[src/rtl/mc_main_control.sv]
// Multi-cycle main control FSM for the MIPS core: sequences fetch/decode/execute/memory/writeback
// and drives every datapath select and enable, trapping on overflow or an undefined instruction.
module mc_main_control #(
    parameter bit OVF_TRAP = 1'b1,
    parameter int ALU_CW   = 4
) (
    input  logic              CLK,
    input  logic              RST,
    input  logic [5:0]        OPCODE,
    input  logic [5:0]        FUNCT,
    input  logic              ZF_OUT,
    input  logic              OF_OUT,
    output logic              PC_WRITE,
    output logic [1:0]        PC_SRC,
    output logic              IR_WRITE,
    output logic              MEM_READ,
    output logic              MEM_WRITE,
    output logic              I_OR_D,
    output logic              EPC_WRITE,
    output logic              REG_WS,
    output logic [1:0]        Reg_Dest,
    output logic [2:0]        MEMtoREG,
    output logic [2:0]        REG_DATA_SEL,
    output logic              ALU_SEL1,
    output logic [2:0]        ALU_SEL2,
    output logic              SIGNEXT_SEL,
    output logic [ALU_CW-1:0] ALU_CONTROL,
    output logic              CAUSE_SEL,
    output logic              CAUSE_EN
);

    typedef enum logic [3:0] {
        S_IDLE, S_FETCH, S_DECODE, S_R_EXEC, S_I_EXEC, S_MEM_ADDR,
        S_MEM_RD, S_MEM_WB, S_MEM_WR, S_BRANCH, S_EXCEPT
    } state_e;

    localparam logic [5:0] OP_RTYPE = 6'b000000, OP_J    = 6'b000010, OP_JAL  = 6'b000011;
    localparam logic [5:0] OP_BEQ   = 6'b000100, OP_BNE  = 6'b000101;
    localparam logic [5:0] OP_ADDI  = 6'b001000, OP_ADDIU = 6'b001001, OP_SLTI = 6'b001010;
    localparam logic [5:0] OP_ANDI  = 6'b001100, OP_ORI  = 6'b001101, OP_XORI = 6'b001110;
    localparam logic [5:0] OP_LB    = 6'b100000, OP_LH   = 6'b100001, OP_LW   = 6'b100011;
    localparam logic [5:0] OP_LBU   = 6'b100100, OP_LHU  = 6'b100101, OP_SW   = 6'b101011;

    localparam logic [5:0] FN_SLL = 6'b000000, FN_SRL  = 6'b000010, FN_JR   = 6'b001000;
    localparam logic [5:0] FN_ADD = 6'b100000, FN_ADDU = 6'b100001, FN_SUB  = 6'b100010;
    localparam logic [5:0] FN_SUBU = 6'b100011, FN_AND = 6'b100100, FN_OR   = 6'b100101;
    localparam logic [5:0] FN_XOR = 6'b100110, FN_NOR  = 6'b100111, FN_SLT  = 6'b101010;

    localparam logic [ALU_CW-1:0] ALU_AND = ALU_CW'(4'b0000);
    localparam logic [ALU_CW-1:0] ALU_OR  = ALU_CW'(4'b0001);
    localparam logic [ALU_CW-1:0] ALU_ADD = ALU_CW'(4'b0010);
    localparam logic [ALU_CW-1:0] ALU_XOR = ALU_CW'(4'b0011);
    localparam logic [ALU_CW-1:0] ALU_SUB = ALU_CW'(4'b0110);
    localparam logic [ALU_CW-1:0] ALU_SLT = ALU_CW'(4'b0111);
    localparam logic [ALU_CW-1:0] ALU_SLL = ALU_CW'(4'b1000);
    localparam logic [ALU_CW-1:0] ALU_SRL = ALU_CW'(4'b1001);
    localparam logic [ALU_CW-1:0] ALU_NOR = ALU_CW'(4'b1100);

    state_e state_q, state_d;
    logic   cause_q, cause_d;
    logic   r_known;
    logic   r_ovf_trap;
    logic   i_ovf_trap;
    logic   [ALU_CW-1:0] r_alu_op;
    logic   [ALU_CW-1:0] i_alu_op;

    // NOTE: sequential state uses non-blocking assignments so every register samples pre-edge values.
    always_ff @(posedge CLK or negedge RST) begin
        if (!RST) begin
            state_q <= S_IDLE;
            cause_q <= 1'b0;
        end else begin
            state_q <= state_d;
            cause_q <= cause_d;
        end
    end

    always_comb begin
        r_known  = 1'b1;
        r_alu_op = ALU_ADD;
        unique case (FUNCT)
            FN_ADD, FN_ADDU: r_alu_op = ALU_ADD;
            FN_SUB, FN_SUBU: r_alu_op = ALU_SUB;
            FN_AND:          r_alu_op = ALU_AND;
            FN_OR:           r_alu_op = ALU_OR;
            FN_XOR:          r_alu_op = ALU_XOR;
            FN_NOR:          r_alu_op = ALU_NOR;
            FN_SLT:          r_alu_op = ALU_SLT;
            FN_SLL:          r_alu_op = ALU_SLL;
            FN_SRL:          r_alu_op = ALU_SRL;
            FN_JR:           r_alu_op = ALU_ADD;
            default:         r_known  = 1'b0;
        endcase

        unique case (OPCODE)
            OP_ANDI: i_alu_op = ALU_AND;
            OP_ORI:  i_alu_op = ALU_OR;
            OP_XORI: i_alu_op = ALU_XOR;
            OP_SLTI: i_alu_op = ALU_SLT;
            default: i_alu_op = ALU_ADD;
        endcase

        // Only the signed forms trap; the unsigned variants always wrap.
        r_ovf_trap = OVF_TRAP && OF_OUT && (FUNCT == FN_ADD || FUNCT == FN_SUB);
        i_ovf_trap = OVF_TRAP && OF_OUT && (OPCODE == OP_ADDI);
    end

    always_comb begin
        // NOTE: every output and next-state gets a default first, so no path can infer a latch.
        state_d      = state_q;
        cause_d      = cause_q;
        PC_WRITE     = 1'b0;
        PC_SRC       = 2'd0;
        IR_WRITE     = 1'b0;
        MEM_READ     = 1'b0;
        MEM_WRITE    = 1'b0;
        I_OR_D       = 1'b0;
        EPC_WRITE    = 1'b0;
        REG_WS       = 1'b0;
        Reg_Dest     = 2'd0;
        MEMtoREG     = 3'd0;
        REG_DATA_SEL = 3'd0;
        ALU_SEL1     = 1'b0;
        ALU_SEL2     = 3'd0;
        SIGNEXT_SEL  = 1'b0;
        ALU_CONTROL  = '0;
        CAUSE_SEL    = 1'b0;
        CAUSE_EN     = 1'b0;

        unique case (state_q)
            S_IDLE: state_d = S_FETCH;

            S_FETCH: begin
                MEM_READ    = 1'b1;
                IR_WRITE    = 1'b1;
                ALU_SEL2    = 3'd1;
                ALU_CONTROL = ALU_ADD;
                PC_WRITE    = 1'b1;
                state_d     = S_DECODE;
            end

            S_DECODE: begin
                // Branch target PC+(imm<<2) is computed speculatively into ALU_REG_OUT.
                ALU_SEL2    = 3'd3;
                ALU_CONTROL = ALU_ADD;
                unique case (OPCODE)
                    OP_J: begin
                        PC_WRITE = 1'b1;
                        PC_SRC   = 2'd2;
                        state_d  = S_FETCH;
                    end
                    OP_JAL: begin
                        PC_WRITE = 1'b1;
                        PC_SRC   = 2'd2;
                        REG_WS   = 1'b1;
                        Reg_Dest = 2'd2;
                        MEMtoREG = 3'd5;
                        state_d  = S_FETCH;
                    end
                    OP_RTYPE: begin
                        if (r_known) begin
                            state_d = S_R_EXEC;
                        end else begin
                            state_d = S_EXCEPT;
                            cause_d = 1'b0;
                        end
                    end
                    OP_LW, OP_LB, OP_LBU, OP_LH, OP_LHU, OP_SW: state_d = S_MEM_ADDR;
                    OP_BEQ, OP_BNE: state_d = S_BRANCH;
                    OP_ADDI, OP_ADDIU, OP_ANDI, OP_ORI, OP_XORI, OP_SLTI: state_d = S_I_EXEC;
                    default: begin
                        state_d = S_EXCEPT;
                        cause_d = 1'b0;
                    end
                endcase
            end

            S_R_EXEC: begin
                ALU_SEL1 = 1'b1;
                state_d  = S_FETCH;
                if (FUNCT == FN_JR) begin
                    ALU_SEL2    = 3'd4;
                    ALU_CONTROL = ALU_ADD;
                    PC_WRITE    = 1'b1;
                end else begin
                    ALU_CONTROL = r_alu_op;
                    if (r_ovf_trap) begin
                        state_d = S_EXCEPT;
                        cause_d = 1'b1;
                    end else begin
                        REG_WS   = 1'b1;
                        Reg_Dest = 2'd1;
                    end
                end
            end

            S_I_EXEC: begin
                ALU_SEL1    = 1'b1;
                ALU_SEL2    = 3'd2;
                ALU_CONTROL = i_alu_op;
                SIGNEXT_SEL = (OPCODE == OP_ANDI) || (OPCODE == OP_ORI) || (OPCODE == OP_XORI);
                state_d     = S_FETCH;
                if (i_ovf_trap) begin
                    state_d = S_EXCEPT;
                    cause_d = 1'b1;
                end else begin
                    REG_WS = 1'b1;
                end
            end

            S_MEM_ADDR: begin
                ALU_SEL1    = 1'b1;
                ALU_SEL2    = 3'd2;
                ALU_CONTROL = ALU_ADD;
                state_d     = (OPCODE == OP_SW) ? S_MEM_WR : S_MEM_RD;
            end

            S_MEM_RD: begin
                I_OR_D   = 1'b1;
                MEM_READ = 1'b1;
                state_d  = S_MEM_WB;
            end

            S_MEM_WB: begin
                REG_WS   = 1'b1;
                MEMtoREG = 3'd4;
                unique case (OPCODE)
                    OP_LBU:  REG_DATA_SEL = 3'd1;
                    OP_LB:   REG_DATA_SEL = 3'd2;
                    OP_LHU:  REG_DATA_SEL = 3'd3;
                    OP_LH:   REG_DATA_SEL = 3'd4;
                    default: REG_DATA_SEL = 3'd0;
                endcase
                state_d = S_FETCH;
            end

            S_MEM_WR: begin
                I_OR_D    = 1'b1;
                MEM_WRITE = 1'b1;
                state_d   = S_FETCH;
            end

            S_BRANCH: begin
                ALU_SEL1    = 1'b1;
                ALU_CONTROL = ALU_SUB;
                PC_WRITE    = (OPCODE == OP_BNE) ? !ZF_OUT : ZF_OUT;
                PC_SRC      = 2'd1;
                state_d     = S_FETCH;
            end

            S_EXCEPT: begin
                // PC already advanced by 4 in FETCH, so EPC gets PC-4 = faulting instruction.
                CAUSE_EN    = 1'b1;
                CAUSE_SEL   = cause_q;
                EPC_WRITE   = 1'b1;
                ALU_SEL2    = 3'd1;
                ALU_CONTROL = ALU_SUB;
                PC_WRITE    = 1'b1;
                PC_SRC      = 2'd3;
                state_d     = S_FETCH;
            end

            default: state_d = S_IDLE;
        endcase
    end

endmodule

[config.mk]
export PLATFORM = asap7
export DESIGN_NAME = mc_main_control
export DESIGN_NICKNAME = d
export VERILOG_FILES = /design/src/rtl/mc_main_control.sv
export SDC_FILE = /design/constraint.sdc
export NUM_CORES = 1
export LEC_CHECK = 0
export BUFFER_PORTS_ARGS = -buffer_cell BUFx4_ASAP7_75t_R
export CAP_MARGIN = 10
export CELL_PAD_IN_SITES_DETAIL_PLACEMENT = 1
export CELL_PAD_IN_SITES_GLOBAL_PLACEMENT = 1
export CORE_ASPECT_RATIO = 2
export CORE_MARGIN = 1.2
export CORE_UTILIZATION = 41
export CORNER = BC
export CTS_CLUSTER_DIAMETER = 25
export DETAILED_ROUTE_END_ITERATION = 10
export GPL_TIMING_DRIVEN = 1
export PLACE_DENSITY_LB_ADDON = 0.1
export SYNTH_ARGS = -nofsm -noshare
export SYNTH_HDL_FRONTEND = slang
export SYNTH_SLANG_ARGS = --single-unit
[constraint.sdc]
# times in ps, capacitances in fF
create_clock -name CLK -period 560 [get_ports CLK]
set_clock_uncertainty 20 [all_clocks]
set_input_delay 28 -clock CLK [delete_from_list [all_inputs] [get_ports CLK]]
set_output_delay 28 -clock CLK [all_outputs]
set_load 0.5 [all_outputs]
[After elaboration in Yosys (flattened, before gate mapping)]
Index checks and enable logic that the tools add are counted.
Storage, ports and cells
  bits in registers: 5
  bits in latches: 0
  RAM bits: 0
  memory bits (read-only): 0
  input port bits: 16
  memories kept: 0
Operators by class
  add/subtract/negate cells: 0
  multiply operators: 0
  div/mod/pow operators: 0
  $lt $le $gt $ge: 0
  eq/ne operators: 42
  shifts and indexed selects: 0
  muxes and demuxes: 47
  bitwise operators: 0
  reduce and logical (&&, ||, !) cells: 26
Operators with widths (count)
  == test 6 bit, second input constant: 15
  == test 6 x 4 -> 1 bit, second input constant: 7
  case mux 3 bit (4 select lines): 3
  case mux 4 bit (8 select lines): 1
  case mux 4 bit (7 select lines): 1
  2-to-1 mux 4 bit: 6
  2-to-1 mux 1 bit: 22
  case mux 4 bit (5 select lines): 1
  == test 6 x 2 -> 1 bit, second input constant: 3
  == test 4 x 3 -> 1 bit, second input constant: 4
  case mux 4 bit (4 select lines): 1
  OR reduction 16 bit: 1
  OR reduction 2 bit: 8
  == test 4 bit, second input constant: 3
  == test 6 x 3 -> 1 bit, second input constant: 2
  logical NOT 6 bit: 2
  OR reduction 12 bit: 1
  OR reduction 6 bit: 2
  2-to-1 mux 3 bit: 3
  == test 4 x 2 -> 1 bit, second input constant: 2
  inequality test 2 bit, second input constant: 4
  case mux 1 bit (4 select lines): 2
  case mux 2 bit (3 select lines): 1
  case mux 3 bit (2 select lines): 1
  other kinds (15): 19

[Depth between registers and ports, before layout]
  depth after elaboration: 6
  gate-level depth with buffers: 8
  mapped depth without buffers: 6

[Worst setup path before layout]
OpenSTA, ideal clock, no wires.
  kind: register to register
  start point: register state_q[2]
  end point: register cause_q
  arrival time: 184.3 ps
  required time: 524.7 ps
  setup slack: 340.4 ps
  stages on the path, launching flop included: 7
  path buffers: 0
  period minus slack after synthesis: 219.6 ps
  cells stage by stage: DFFASRHQNx1 INVx2 AND4x1 OAI21x1 OA211x2 OA211x2 OAI21x1
On the way
  longest elaborated chain between the ends: 3
RTL lines
  from (decl): RTL line 59  | state_e state_q, state_d;
  from (signal assigned): RTL line 73  | state_q <= state_d;
  == test 4 x 2 -> 1 bit / == test 4 x 3 -> 1 bit (equally long branches): RTL line 130  | unique case (state_q)
  inequality test 3 bit (no line), or another cell as far along
  AND reduction 6 bit (no line)
  to (signal assigned): RTL line 74  | cause_q <= cause_d;
  to (decl): RTL line 60  | logic cause_q, cause_d;
Several ways; a longest one is shown, not always the timed one.
A chain may end at the register's enable or synchronous reset.

[Worst setup path in the final report]
  start point: register state_q[0]
  end point: output ALU_CONTROL[2]
On the way
  longest elaborated chain between the ends: 3
RTL lines
  == test 4 x 2 -> 1 bit, or another cell as far along: RTL line 130
  OR reduction 3 bit (no line) / OR reduction 2 bit (equally long branches)
  case mux 4 bit (4 select lines) (*): RTL line 130
  to (decl): RTL line 27  | output logic [ALU_CW-1:0] ALU_CONTROL,
Every way passes the cells marked *; elsewhere a longest branch is shown, timed or not.

==> results.md <==
- Worst path top cell family by delay: simple AND/OR/NAND/NOR gates
- Library cells used by synthesis: 35
- Worst EP arrival: 245 ps
- Fill count: 343
- H-tree depth: 1
- Reg2reg end: cause_q$_DFFE_PN0P_
- Worst min-delay path class: primary input to async pin
- Vias/cell: 6.37
- CP Cell Sequence: INVx1 > AND2x2 > AND3x1 > AND2x2 > AND4x1 > OR3x1 > BUFx4
- Worst Reg-to-Reg Cells: 6
- CP dominant cell by count: AND2x2
- Worst path depth: 7
- Clock Path Buffers: 2
- Post-CTS Setup Bufs: 0
- CP Max Fanout: 9
- Vias in the first global route: 1767
- Count of state elements after synthesis: 5
- Max Cap Viol: 0
- Die height: 11.5 µm
- CP required: 512 ps
- Avg Cell Area, Syn: 0.103 µm²
- Share of cells above drive strength 1: 45.8%
- Root Driver: BUFx2
- Num Clock Sinks: 5
- Setup TNS: 0 ps
- Crit. End Element: output port
- Ant. Diodes: 0
- Max incr delay on CP: 62 ps
- Area grow syn2layout: 33.2%
- Overall Power: 200 µW
- Post-Layout Cell Count: 269
- Syn Std Cell Area: 17.1 µm²
- Post-layout min period: 293 ps
- Endpoints failing hold: 0
- Dpl cells: 263
- GRT Overall Usage: 7.74%
- Tightest Pin Transition: 88.2 ps
- Post-route clock period utilization: 52.3%
- Power density cells: 8810 nW/µm²
- Outcome: complete, no violations
- Final setup fails: 0
- Worst-path clk slew: 9 ps
- Drc violations: 0
- Setup CP Type: register to output port
- Core area: 39.9 µm²
- Synth Instances: 166
- Num CTS Buffers: 3
- Row count: 33
- Largest net degree at the start of global routing: 16
- Fmax achieved: 3.41 GHz
- Antenna Nets Post-Route: 0
- Wirelength per Cell: 1.90 µm
- Seq/Total Area, Yosys: 11.1%
- I/O Buffers: 42
- Global-route wire length before repair: 828 µm
- R2r startpoint: state_q[2]$_DFF_PN0_
- Rel. slew slack: 72.4%
- Final Max Tran Viols: 0
- Clock Latency Late Sink: 27 ps
- CP Buf/Inv Count: 2
- Die width: 6.96 µm
- DR vias: 1713
- I/O pins: 44
- Leakage: 0.0145 µW
- Pre-antenna DRT Iters: 4
- VDD IR max: 0.00223 V
- Die area: 80.2 µm²
- Commonest non-fill, non-tap cells in the layout: BUFx4, AND2x2, AND3x1
- TritonCTS clock tree: built
- Post-DP HPWL: 441 µm
- Worst path slowest cell: DFFASRHQNx1
- Most common cell after layout, fill and taps aside: BUFx4
- Yosys warns: 1
- Global route overflow: 0
- Nets: 220
- Critical Path Start Type: register
- Post-Route WL: 512 µm
- Initial core utilization: 42.8%
- RSZ-0062 raised after global routing: false
- FF-to-FF setup slack: 293 ps
- Routability cong.: 0.489
- First DRT Iteration DRCs: 43
[power breakdown]
group | total [µW] | internal [µW] | switching, µW
clock network | 14.9 | 9.34 | 5.53
logic | 149 | 89.7 | 59.6
registers | 36.3 | 20.5 | 15.8
total | 200 | 119 | 80.9
[through the flow]
stage	setup slack [ps]	instance area, µm²	util (%)	hold slack [ps]
6_report	267	22.7	57.0	3.19
5_1_grt	261	22.7	57.0	3.22
4_1_cts	269	22.7	57.0	3.61
3_5_place_dp	297	22.3	55.9	8.19
3_3_place_gp	297	22.3	55.9	7.91
2_1_floorplan	340	17.2	-	-8.90
[worst max path at each step]
stage,startpoint,end
finish,state_q[0]$_DFF_PN0_,ALU_CONTROL[2]
global route,state_q[0]$_DFF_PN0_,ALU_CONTROL[2]
CTS,state_q[0]$_DFF_PN0_,ALU_CONTROL[2]
detailed placement,state_q[2]$_DFF_PN0_,cause_q$_DFFE_PN0P_
global placement,state_q[2]$_DFF_PN0_,cause_q$_DFFE_PN0P_
floorplan,state_q[2]$_DFF_PN0_,cause_q$_DFFE_PN0P_
[sequential cells by signal, indices dropped and copies added (netlist names)]
register / flops
cause_q: 1
state_q: 4
[cells by family after synthesis]
family                     synth area share (%)
AOI/OAI and AO/OA                          30.0
adders and majority gates                 0.769
buffers and inverters                      10.9
and+or+nand+nor                            42.0
other                                     0.512
xor gates and xnor gates                   4.70
DFF                                        11.1
[Yosys cell counts, drive strengths merged]
master | instances | area share [%]
AND2 | 19 | 9.7
AND3 | 16 | 8.2
INV | 16 | 4.2
BUF | 15 | 6.7
AO21 | 14 | 7.2
AND4 | 9 | 5.6
NOR2 | 9 | 5.0
OR3 | 8 | 4.1
OA211 | 6 | 4.1
OA21 | 6 | 3.6
DFFASRHQN | 5 | 11
NAND2 | 5 | 2.6
OR4 | 5 | 3.0
AO32 | 4 | 2.7
OAI21 | 4 | 2.7
AND5 | 3 | 2.0
AO221 | 3 | 2.6
XOR2 | 3 | 2.8
AO22 | 2 | 1.5
OR5 | 2 | 1.4
XNOR2 | 2 | 1.9
AO222 | 1 | 1.0
AOI21 | 1 | 0.68
AOI22 | 1 | 0.85
MAJ | 1 | 0.77
OA22 | 1 | 0.85
OA31 | 1 | 1.3
OAI22 | 1 | 0.85
OR2 | 1 | 0.51
TIEHI | 1 | 0.26
TIELO | 1 | 0.26
[cell type report]
class                   count  area [µm²]  share of cell area [%]
repair buffers             44        4.43                    19.5
clock buffers               4       0.292                    1.28
tie cells                   6       0.262                    1.15
well taps                  66        1.92                    8.46
flip-flops and latches      5        1.90                    8.33
multi-input cells         128        13.2                    58.1
inverters                  16       0.714                    3.14
[worst min-delay path, cell delays in order]
cell,delay [ps]
BUFx2,10
BUFx4,16
BUFx2,17
[layer usage]
layer  global-route usage, %  vias up  wire (µm)
M1                         -      674          -
M2                      12.7      924        153
M3                      19.5       89        305
M4                      1.39       26         27
M5                      2.99        0         26
M6                         0        0          0
M7                         0        -          0
[repair_timing]
action	in CTS	in global routing
resized for setup	0	0
hold buffers	2	0
endpoints found under the hold margin	5	0
No activity file was read; power rests on OpenSTA's default activity.
